$ cat config.mk
export PLATFORM = ihp-sg13g2
export DESIGN_NAME = lifo_buffer
export DESIGN_NICKNAME = d
export VERILOG_FILES = /design/src/rtl/lifo_buffer.sv
export SDC_FILE = /design/constraint.sdc
export NUM_CORES = 1
export LEC_CHECK = 0
export BUFFER_PORTS_ARGS = -buffer_cell sg13g2_buf_4
export CAP_MARGIN = 20
export CORE_AREA = 24 24 125 128
export CTS_CLUSTER_DIAMETER = 200
export DETAILED_ROUTE_END_ITERATION = 8
export DIE_AREA = 0 0 149 152
export GPL_ROUTABILITY_DRIVEN = 0
export PLACE_DENSITY = 0.65
export SLEW_MARGIN = 20
export SYNTH_ARGS = -nofsm -noshare
export SYNTH_HDL_FRONTEND = slang
export SYNTH_SLANG_ARGS = --single-unit
$ cat constraint.sdc
create_clock -name clk -period 1.3 [get_ports clk]
set_input_delay 0.26 -clock clk [delete_from_list [all_inputs] [get_ports clk]]
set_output_delay 0.26 -clock clk [all_outputs]
set_load 0.02 [all_outputs]
$ cat src/rtl/lifo_buffer.sv
// Parametrised LIFO with replace-top, empty bypass, combinational peek,
// occupancy decode, sticky overflow/underflow flags and a pop strobe.
module lifo_buffer #(
  parameter int DEPTH     = 8,
  parameter int BANDWIDTH = 4,
  parameter int AF_LEVEL  = DEPTH - 1,
  localparam int CW       = $clog2(DEPTH) + 1
) (
  input  logic                 clk,
  input  logic                 rstn,
  input  logic                 clr,
  input  logic                 push,
  input  logic                 pop,
  input  logic [BANDWIDTH-1:0] data_in,
  output logic [BANDWIDTH-1:0] data_out,
  output logic                 valid_out,
  output logic [BANDWIDTH-1:0] top,
  output logic [CW-1:0]        count,
  output logic                 full,
  output logic                 empty,
  output logic                 almost_full,
  output logic                 overflow,
  output logic                 underflow
);

  localparam int AW = $clog2(DEPTH);

  logic [BANDWIDTH-1:0] mem [DEPTH];

  logic [CW-1:0]        ptr_q, ptr_d;
  logic [BANDWIDTH-1:0] dout_q, dout_d;
  logic                 valid_q, valid_d;
  logic                 ovf_q, ovf_d;
  logic                 unf_q, unf_d;

  logic                 we;
  logic [AW-1:0]        wr_idx;
  logic [AW-1:0]        top_idx;
  logic [BANDWIDTH-1:0] top_ent;

  assign top_idx = AW'(ptr_q - CW'(1));
  assign top_ent = mem[top_idx];

  assign count       = ptr_q;
  assign full        = (ptr_q == CW'(DEPTH));
  assign empty       = (ptr_q == '0);
  assign almost_full = (ptr_q >= CW'(AF_LEVEL));
  assign top         = empty ? '0 : top_ent;
  assign data_out    = dout_q;
  assign valid_out   = valid_q;
  assign overflow    = ovf_q;
  assign underflow   = unf_q;

  always_comb begin
    ptr_d   = ptr_q;
    dout_d  = dout_q;
    valid_d = 1'b0;
    ovf_d   = ovf_q;
    unf_d   = unf_q;
    we      = 1'b0;
    wr_idx  = ptr_q[AW-1:0];
    if (clr) begin
      ptr_d = '0;
      ovf_d = 1'b0;
      unf_d = 1'b0;
    end else begin
      case ({push, pop})
        2'b10: begin
          if (full) begin
            ovf_d = 1'b1;
          end else begin
            we    = 1'b1;
            ptr_d = ptr_q + CW'(1);
          end
        end
        2'b01: begin
          if (empty) begin
            unf_d = 1'b1;
          end else begin
            dout_d  = top_ent;
            ptr_d   = ptr_q - CW'(1);
            valid_d = 1'b1;
          end
        end
        2'b11: begin
          // Empty: data bypasses storage; otherwise the top slot is swapped in place.
          valid_d = 1'b1;
          if (empty) begin
            dout_d = data_in;
          end else begin
            dout_d = top_ent;
            we     = 1'b1;
            wr_idx = top_idx;
          end
        end
        default: ;
      endcase
    end
  end

  always_ff @(posedge clk or posedge rstn) begin
    if (rstn) begin
      ptr_q   <= '0;
      dout_q  <= '0;
      valid_q <= 1'b0;
      ovf_q   <= 1'b0;
      unf_q   <= 1'b0;
    end else begin
      ptr_q   <= ptr_d;
      dout_q  <= dout_d;
      valid_q <= valid_d;
      ovf_q   <= ovf_d;
      unf_q   <= unf_d;
    end
  end

  always_ff @(posedge clk) begin
    if (we) begin
      mem[wr_idx] <= data_in;
    end
  end

endmodule

==> results of run 1 <==
==> final timing paths <==
check / from / slack (ns) / depth (start not counted) / endpoint
worst max-delay path: count[0]$_DFFE_PP0P_ / -0.07 / 5 / top[2]
worst min-delay path: data_in[1] / 0.24 / 2 / mem[5][1]$_DFFE_PP_
worst max register to register: count[0]$_DFFE_PP0P_ / 0.10 / 7 / data_out[1]$_DFFE_PP0P_
worst min register to register: underflow$_DFFE_PP0P_ / 0.30 / 2 / underflow$_DFFE_PP0P_
max in group asynchronous: rstn / 0.71 / 3 / count[3]$_DFFE_PP0P_
min in group asynchronous: rstn / 0.40 / 2 / count[2]$_DFFE_PP0P_
==> power groups by stage <==
| stage | logic (W) | registers (W) | clock network, W |
|---|---|---|---|
| floorplan | 0.000205 | 0.00202 | 0 |
| global placement | 0.000321 | 0.00202 | 0 |
| detailed placement | 0.000321 | 0.00202 | 0 |
| CTS | 0.000337 | 0.00200 | 0.000600 |
| global route | 0.000388 | 0.00201 | 0.000661 |
| finish | 0.000353 | 0.00200 | 0.000583 |
==> synthesized netlist by cell type <==
master / number / share of area, %
sg13g2_and3_1: 1 / 0.32
sg13g2_mux2_1: 44 / 20
sg13g2_inv_1: 4 / 0.55
sg13g2_a21o_1: 3 / 0.95
sg13g2_nor4_2: 1 / 0.55
sg13g2_nor4_1: 2 / 0.55
sg13g2_buf_1: 7 / 1.3
sg13g2_buf_2: 3 / 0.68
sg13g2_a22oi_1: 1 / 0.27
sg13g2_nand3b_1: 2 / 0.64
sg13g2_and2_1: 2 / 0.45
sg13g2_nand2b_1: 3 / 0.68
sg13g2_a21oi_1: 8 / 1.8
sg13g2_tiehi: 1 / 0.18
sg13g2_o21ai_1: 3 / 0.68
sg13g2_buf_4: 3 / 1.1
sg13g2_nand3_1: 9 / 2.0
sg13g2_dfrbpq_1: 43 / 53
sg13g2_a221oi_1: 2 / 0.73
sg13g2_nor2b_1: 10 / 2.3
sg13g2_xnor2_1: 1 / 0.36
sg13g2_mux4_1: 8 / 7.6
sg13g2_nand2_1: 6 / 1.1
sg13g2_nor3_1: 4 / 0.91
sg13g2_nor2_1: 8 / 1.5
==> metrics by stage <==
step	util [%]	TNS, ns	setup slack [ns]	hold WS [ns]
finish	51.2	-0.239	-0.0721	0.241
floorplan	-	-0.179	-0.0446	0.299
global placement	47.6	0	0.102	0.279
detailed placement	47.6	0	0.101	0.289
global route	51.2	-0.659	-0.147	0.220
CTS	50.3	-0.302	-0.0925	0.229
==> layout make-up <==
| cell class | count | share of cell area, % |
|---|---|---|
| inverters | 4 | 0.430 |
| repair buffers | 67 | 15.2 |
| multi-input cells | 118 | 34.7 |
| clock inverters | 5 | 0.537 |
| clock buffers | 11 | 2.86 |
| flip-flops and latches | 43 | 41.7 |
| tie cells | 32 | 4.58 |
==> repair_timing <==
action | 4_1_cts | 5_1_grt
gates resized for setup | 6 | 12
pin swaps | 0 | 2
setup buffers | 8 | 3
hold buffers | 0 | 0
endpoints found under the setup margin | 6 | 11
==> worst max-delay path, stage by stage, from the launching register on <==
cell	delay [ns]
sg13g2_dfrbpq_2	0.24
sg13g2_buf_8	0.11
sg13g2_mux4_1	0.23
sg13g2_mux2_1	0.14
sg13g2_nor2b_2	0.09
sg13g2_buf_4	0.08
==> logic make-up (layout without fill, tap and decap cells) <==
family,Yosys count,count (layout),share of synthesized area [%]
mux,52,52,27.6
simple gates,48,48,11.0
flops,43,43,52.8
compound gates,17,17,4.46
buf+inv,17,87,3.59
other cells,1,32,0.182
xor+xnor,1,1,0.364
==> flip-flops by register name, indices dropped and copies added (netlist names) <==
| signal | cells |
|---|---|
| overflow | 1 |
| mem | 32 |
| underflow | 1 |
| count | 4 |
| data_out | 4 |
| valid_out | 1 |
==> layer usage <==
metal   global-route usage, %  routed length (um)  vias up
Metal5                      0                  28        -
Metal4                      0                  77        2
Metal3                   7.60                3170       19
Metal2                   11.2                3770      708
Metal1                      -                   -      854
==> results.txt, run 1 <==
Unique masters post-synth - 25
P per Cell Area - 579 nW/um^2
Relative area change from synthesis to final layout - 27.0%
Antenna violations before repair - 0
Die Wd - 149 um
Count of clock tree sinks - 43
HPWL Detailed - 5.54 mm
Psw - 0.000489 W
Minimum setup slack in the final design - -0.0721 ns
Worst hold path type - primary input to flip-flop
Clock tree from TritonCTS - built
Overall fraction of global-route tracks in use - 4.61%
Pin count of the biggest net entering global routing - 9
Max Clk Rate - 729 MHz
Post-detailed-route count of antenna-violating nets - 0
CP Launch Type - flip-flop
Endpoint type of the worst setup path - output port
Max-fanout violation count - 0
Port bufs - 26
Required time at the worst-slack endpoint - 1.04 ns
Vias in the first global route - 1754
Combinational share of power - 12.0%
Routed wire per std cell - 25.2 um
Row count - 26
Switching power as a share of total power - 16.7%
Number of DRC violations after detailed-routing iteration 0 - 102
Average footprint of a synthesized cell - 22.3 um^2
Result of the run - finished with violations
Clock transition at the registers of the reported paths - 0.05 ns
Number of flip-flops and latches in the synthesized netlist - 43
Failing checks - negative setup slack
Share of post-route cells with drive strength above 1 - 18.9%
Number of H-tree branching levels - 3
Maxcap violations - 0
# diodes - 0
CTS Root Buffer Type - sg13g2_buf_4
Total leakage power - 327 nW
Wire length of the first global-routing pass - 11.7 mm
Share of the cycle needed by the critical path after routing - 106%
Die Outline Area - 22600 um^2
Arrival time at the worst endpoint - 1.11 ns
Number of instances in the placed design - 253
Post-synthesis sequential area ratio - 52.8%
Slew HR - 87.7%
Length of the first detailed-routing pass in iterations - 4
Effective utilization at floorplan - 40.3%
Fill cell instance count of the final layout - 583
Cell area reported after detailed placement - 4720 um^2
Commonest non-fill, non-tap cell in the layout - sg13g2_mux2_1
Worst Path Max Fanout - 6
Instance count of the mapped netlist - 179
Non-filler cells in the finished layout - 280
Synthesis warning total - 1
Area taken by flip-flops and latches - 2110 um^2
Routed Wire Length - 7.05 mm
Setup repair after global routing missed its margin - true
Combined area of the multi-input logic cells - 1760 um^2
Buffer depth of the longest clock path - 2
Pins Over Slew Limit - 0
TritonCTS Buffers - 9
Final Critical Period - 1.37 ns
Relative contribution of the clock network to total power - 19.9%
Hold violation count in the final report - 0
Netlist Area Pre-Place - 3990 um^2
Vias - 1583
Cell internal pwr - 0.00245 W
Post-route clock skew - 0.00451 ns
Tightest Pin Transition - 0.307 ns
Core ar. - 9910 um^2
DRC Markers - 0
Post-layout net count - 284
Top library cells by usage in the layout, fill and taps aside - sg13g2_mux2_1, sg13g2_dfrbpq_1, sg13g2_buf_1, sg13g2_buf_4, sg13g2_tiehi
Remaining global-route overflow - 0
Critical path type - flip-flop to output port
Final Setup Violations - 4
Die extent in y - 152 um
Cell area after layout - 5070 um^2
Clock insertion delay at the later pin of the skew report - 0.23 ns
Sequential Power Share - 68.1%
Number of tapcells - 0
Avg Vias per Cell - 5.65
Peak supply drop - 0.00478 V
PnR Total Power - 0.00293 W
Number of primary I/O pins - 27
Note: power is estimated with default switching activity, not from simulation.
==> inputs of run 2 (changes only) <==
CORE_AREA = 17 17 118 121   (was 24 24 125 128)
DIE_AREA = 0 0 135 138   (was 0 0 149 152)
==> results.txt, run 2 (same netlist as run 1, synthesis figures left out) <==
Result of the run - finished with violations
Failing checks - negative setup slack
Sum of negative setup slack - -0.310 ns (-0.0703 ns)
# diodes - 0 (unchanged)
TritonCTS Buffers - 9 (unchanged)
Die extent in y - 138 um (-9.2%)
Post-route clock skew - 0.00719 ns (+0.00267 ns)
Number of instances in the placed design - 253 (unchanged)
HPWL Detailed - 5.50 mm (-0.74%)
Number of hold buffers added after cts - 0 (unchanged)
Die Wd - 135 um (-9.4%)
Reg with most FFs - mem
Pin count of the biggest net entering global routing - 9 (unchanged)
Vias in the first global route - 1749 (-0.29%)
Clock transition at the registers of the reported paths - 0.05 ns (about the same)
PnR Total Power - 0.00293 W (about the same)
Max reg flops - 32 (unchanged)
Overall fraction of global-route tracks in use - 5.73% (+1.1 points)
Remaining global-route overflow - 0 (unchanged)
Top library cells by usage in the layout, fill and taps aside - sg13g2_mux2_1, sg13g2_buf_4, sg13g2_dfrbpq_1, sg13g2_tiehi, sg13g2_buf_1
Final Critical Period - 1.38 ns (+0.00850 ns)
Share of the cycle needed by the critical path after routing - 106% (+0.65 points)
Count of clock tree sinks - 43 (unchanged)
Finished Core Util - 50.2% (-0.99 points)
Required time at the worst-slack endpoint - 1.04 ns (about the same)
Buffer depth of the longest clock path - 2 (unchanged)
Arrival time at the worst endpoint - 1.12 ns (about the same)
DRC Markers - 0 (unchanged)
Setup repair after global routing missed its margin - true
Number of DRC violations after detailed-routing iteration 0 - 88 (-14%)
Wire length of the first global-routing pass - 11.6 mm (-0.74%)
Avg Vias per Cell - 5.86 (+3.6%)
Area taken by flip-flops and latches - 2110 um^2 (unchanged)
Worst Path Max Fanout - 4 (-2)
Tightest Pin Transition - 0.240 ns (-0.0675 ns)
Antenna violations before repair - 0 (unchanged)
Effective utilization at floorplan - 39.0% (-1.3 points)
Total leakage power - 350 nW (+7.0%)
CP Launch Type - flip-flop
Routed wire per std cell - 26.1 um (+3.5%)
Vias - 1640 (+3.6%)
CTS Root Buffer Type - sg13g2_buf_4
Number of H-tree branching levels - 3 (unchanged)
Final Setup Violations - 4 (unchanged)
Peak supply drop - 0.00529 V (+11%)
Endpoint type of the worst setup path - output port
Number of primary I/O pins - 27 (unchanged)
Combined area of the multi-input logic cells - 1760 um^2 (+0.31%)
Length of the first detailed-routing pass in iterations - 4 (unchanged)
Worst hold path type - primary input to flip-flop
Die Outline Area - 18600 um^2 (-18%)
Post-detailed-route count of antenna-violating nets - 0 (unchanged)
Slew HR - 90.4% (+2.7 points)
Critical path type - flip-flop to output port
Cell area reported after detailed placement - 4780 um^2 (+1.3%)
Core ar. - 10200 um^2 (+3.4%)
Max Clk Rate - 724 MHz (-0.62%)
Minimum setup slack in the final design - -0.0806 ns (-0.00850 ns)
Hold violation count in the final report - 0 (unchanged)
Cell area after layout - 5140 um^2 (+1.4%)
Fill cell instance count of the final layout - 580 (-0.51%)
Maxcap violations - 0 (unchanged)
Routed Wire Length - 7.30 mm (+3.5%)
Row count - 27 (+3.8%)
Max-fanout violation count - 0 (unchanged)
Clock tree from TritonCTS - built
P per Cell Area - 571 nW/um^2 (-1.4%)
Clock insertion delay at the later pin of the skew report - 0.23 ns (about the same)
Commonest non-fill, non-tap cell in the layout - sg13g2_mux2_1
Port bufs - 26 (unchanged)
Relative area change from synthesis to final layout - 28.7%
Number of tapcells - 0 (unchanged)
Post-layout net count - 284 (unchanged)
Share of post-route cells with drive strength above 1 - 22.5% (+3.6 points)
Non-filler cells in the finished layout - 280 (unchanged)
Pins Over Slew Limit - 0 (unchanged)
==> run 2: critical path: stages, from the launching register on <==
cell and delay (ns):
sg13g2_dfrbpq_2 0.23, sg13g2_buf_8 0.10, sg13g2_mux4_1 0.24, sg13g2_mux2_1 0.14
sg13g2_nor2b_2 0.09, sg13g2_buf_4 0.08
==> run 2: worst paths after layout <==
check / start / end / slack, ns / depth (start not counted)
hold reg to reg: overflow$_DFFE_PP0P_ / overflow$_DFFE_PP0P_ / 0.29 / 2
setup reg to reg: count[0]$_DFFE_PP0P_ / data_out[3]$_DFFE_PP0P_ / 0.10 / 7
max in group asynchronous: rstn / data_out[2]$_DFFE_PP0P_ / 0.70 / 3
hold / removal: clr / underflow$_DFFE_PP0P_ / 0.18 / 2
setup / recovery: count[0]$_DFFE_PP0P_ / top[3] / -0.08 / 5
min in group asynchronous: rstn / count[2]$_DFFE_PP0P_ / 0.31 / 2
==> run 2: through the flow <==
step                      hold slack, ns  setup slack (ns)
after CTS                          0.167           -0.0998
after detailed placement           0.279            0.0826
after global routing               0.156            -0.168
final                              0.182           -0.0806
after global placement             0.274             0.101
after floorplan                    0.299           -0.0446
==> run 2: power by group <==
part           switching (W)  total [W]  internal, W
Sequential         0.0000449    0.00200      0.00195
Combinational       0.000143   0.000349     0.000206
Clock               0.000304   0.000587     0.000283
==> run 2: repair_timing <==
action,in CTS,in global routing
cloned,0,0
gates resized for setup,7,10
pin swaps,0,2
setup buffers,11,5
setup endpoints to repair,6,19
==> run 2: per-layer routing <==
metal | global-route usage [%] | wire length, um | vias up
Metal2 | 13.2 | 3530 | 749
Metal4 | 0.0972 | 204 | 0
Metal1 | - | - | 858
Metal5 | 0 | 0 | -
Metal3 | 9.91 | 3570 | 33
==> run 2: cell type report <==
type / instances / share of cell area [%]
clock buffers: 11 / 2.83
tie cells: 32 / 4.52
multi-input cells: 118 / 34.3
repair buffers: 67 / 16.2
flip-flops and latches: 43 / 41.1
clock inverters: 5 / 0.530
inverters: 4 / 0.424
==> inputs of run 3 (changes only) <==
PLACE_DENSITY = 0.66   (was 0.65)
==> results.txt, run 3 (same netlist as run 1, synthesis figures left out) <==
Endpoint type of the worst setup path - output port
Routed Metal3 length - 3.20 mm (-10%)
Cell internal pwr - 0.00244 W (-0.20%)
Worst Path Max Fanout - 6 (+2)
Hold violation count in the final report - 0 (unchanged)
Number of buffer and inverter stages on the critical path - 2 (unchanged)
Final Setup Violations - 4 (unchanged)
Result of the run - finished with violations
HPWL Detailed - 5.27 mm (-4.1%)
Switching power as a share of total power - 16.8% (+0.074 points)
Sequential Power Share - 68.1% (about the same)
Antenna violations before repair - 0 (unchanged)
Area taken by flip-flops and latches - 2110 um^2 (unchanged)
Combinational share of power - 11.7% (-0.2 points)
Tightest Pin Transition - 0.330 ns (+0.0904 ns)
Vias - 1586 (-3.3%)
Pins Over Slew Limit - 0 (unchanged)
Relative contribution of the clock network to total power - 20.2% (+0.2 points)
Peak supply drop - 0.00568 V (+7.3%)
Share of post-route cells with drive strength above 1 - 19.4% (-3.1 points)
Min Hold Slack - 0.258 ns (+0.0756 ns)
Count of clock tree sinks - 43 (unchanged)
Routed Metal2 length - 3.82 mm (+8.2%)
Number of hold buffers added after cts - 0 (unchanged)
Avg Vias per Cell - 5.81 (-0.81%)
Minimum setup slack in the final design - -0.0914 ns (-0.0108 ns)
PnR Total Power - 0.00293 W (-0.11%)
Total length of routed Metal4 wires - 52 um (-75%)
Number of DRC violations after detailed-routing iteration 0 - 98 (+11%)
Clock transition at the registers of the reported paths - 0.04 ns (about the same)
Max-fanout violation count - 0 (unchanged)
Relative area change from synthesis to final layout - 25.7%
Total leakage power - 357 nW (+2.0%)
# diodes - 0 (unchanged)
TritonCTS Buffers - 9 (unchanged)
Maxcap violations - 0 (unchanged)
Core ar. - 10200 um^2 (unchanged)
Buffer depth of the longest clock path - 2 (unchanged)
Setup repair after global routing missed its margin - true
P per Cell Area - 584 nW/um^2 (+2.3%)
Row count - 27 (unchanged)
Clock insertion delay at the later pin of the skew report - 0.23 ns (about the same)
Max reg flops - 32 (unchanged)
Commonest non-fill, non-tap cell in the layout - sg13g2_mux2_1
Effective utilization at floorplan - 39.0% (unchanged)
Share of the cycle needed by the critical path after routing - 107% (+0.83 points)
Remaining global-route overflow - 0 (unchanged)
CP Launch Type - flip-flop
Reg with most FFs - mem
Routed wire per std cell - 25.9 um (-0.65%)
Overall fraction of global-route tracks in use - 5.44% (-0.28 points)
Worst path top cell family by delay - multiplexers
CP Cell Sequence - buf_8 > mux4_1 > mux2_1 > nor2b_2 > buf_4
Die extent in y - 138 um (unchanged)
Number of H-tree branching levels - 3 (unchanged)
CTS Root Buffer Type - sg13g2_buf_4
Die Outline Area - 18600 um^2 (unchanged)
Max Clk Rate - 719 MHz (-0.78%)
Fill cell instance count of the final layout - 578 (-0.34%)
Post-detailed-route count of antenna-violating nets - 0 (unchanged)
Slowest-stage cell, CP - sg13g2_dfrbpq_2
Die Wd - 135 um (unchanged)
Failing checks - negative setup slack
Worst hold path type - primary input to flip-flop
Combined area of the multi-input logic cells - 1750 um^2 (-1.0%)
Post-route clock skew - 0.00651 ns (-0.000675 ns)
Top library cells by usage in the layout, fill and taps aside - sg13g2_mux2_1, sg13g2_dfrbpq_1, sg13g2_buf_4, sg13g2_tiehi, sg13g2_buf_1
DRC Markers - 0 (unchanged)
Peak per-stage delay on the critical path - 0.25 ns (about the same)
Number of tapcells - 0 (unchanged)
Wire length of the first global-routing pass - 11.2 mm (-3.5%)
Slew HR - 86.8% (-3.6 points)
Required time at the worst-slack endpoint - 1.04 ns (about the same)
Pin count of the biggest net entering global routing - 9 (unchanged)
Number of primary I/O pins - 27 (unchanged)
Final Critical Period - 1.39 ns (+0.0108 ns)
Routed Wire Length - 7.07 mm (-3.1%)
Critical path type - flip-flop to output port
Post-layout net count - 277 (-2.5%)
Vias in the first global route - 1729 (-1.1%)
Cell area reported after detailed placement - 4720 um^2 (-1.3%)
Clock tree from TritonCTS - built
Arrival time at the worst endpoint - 1.13 ns (about the same)
Cell area after layout - 5020 um^2 (-2.3%)
Psw - 0.000493 W (+0.33%)
Length of the first detailed-routing pass in iterations - 4 (unchanged)
Port bufs - 26 (unchanged)
-- run 3: power by group through the flow --
stage	Combinational, W	Sequential, W	Clock (W)
3_5_place_dp	0.000320	0.00202	0
3_3_place_gp	0.000318	0.00202	0
6_report	0.000342	0.00199	0.000593
5_1_grt	0.000373	0.00200	0.000664
4_1_cts	0.000337	0.00200	0.000611
2_1_floorplan	0.000205	0.00202	0
-- run 3: final timing paths --
check                                            from                 endpoint  slack, ns  cells past startpoint
max in group asynchronous                        rstn      valid_out$_DFF_PP0_       0.70                      3
worst min-delay path                             push     count[3]$_DFFE_PP0P_       0.26                      3
worst max register to register   count[0]$_DFFE_PP0P_  data_out[2]$_DFFE_PP0P_       0.09                      5
min in group asynchronous                        rstn     count[2]$_DFFE_PP0P_       0.31                      2
worst max-delay path             count[0]$_DFFE_PP0P_                   top[3]      -0.09                      5
worst min register to register  underflow$_DFFE_PP0P_    underflow$_DFFE_PP0P_       0.29                      2
-- run 3: cell type report --
class | instances | share of cell area, %
tie | 32 | 4.63
clock inverter | 5 | 0.542
multi-input combinational | 118 | 34.8
timing repair buffer | 60 | 14.6
sequential | 43 | 42.1
clock buffer | 11 | 2.89
inverter | 4 | 0.434
-- run 3: what timing repair did --
item	CTS	global route
resized for setup	4	6
setup buffers	5	2
pin swaps	0	1
endpoints found under the setup margin	6	7
-- run 3: layer usage --
| layer | up-vias | GRT usage, % | part of all wire [%] |
|---|---|---|---|
| Metal1 | 841 | - | - |
| Metal2 | 731 | 13.2 | 54 |
| Metal3 | 14 | 8.94 | 45 |
| Metal4 | 0 | 0 | 0.74 |
| Metal5 | - | 0 | 0 |
-- run 3: worst register-to-register path: cells and delay by family, from the launching register on --
kind                   cells  stage delay, ns
multiplexers               2            0.30
AND/OR/NAND/NOR            2            0.44
buffers and inverters      1            0.12
flip-flops                 1            0.24
-- run 3: per-stage QoR --
stage	utilization, %	TNS (ns)	std cells	setup WS, ns
floorplan	-	-0.179	210	-0.0446
global route	49.0	-0.758	273	-0.168
global placement	46.1	0	250	0.0677
finish	49.0	-0.309	273	-0.0914
CTS	48.5	-0.402	271	-0.108
detailed placement	46.1	0	250	0.0617
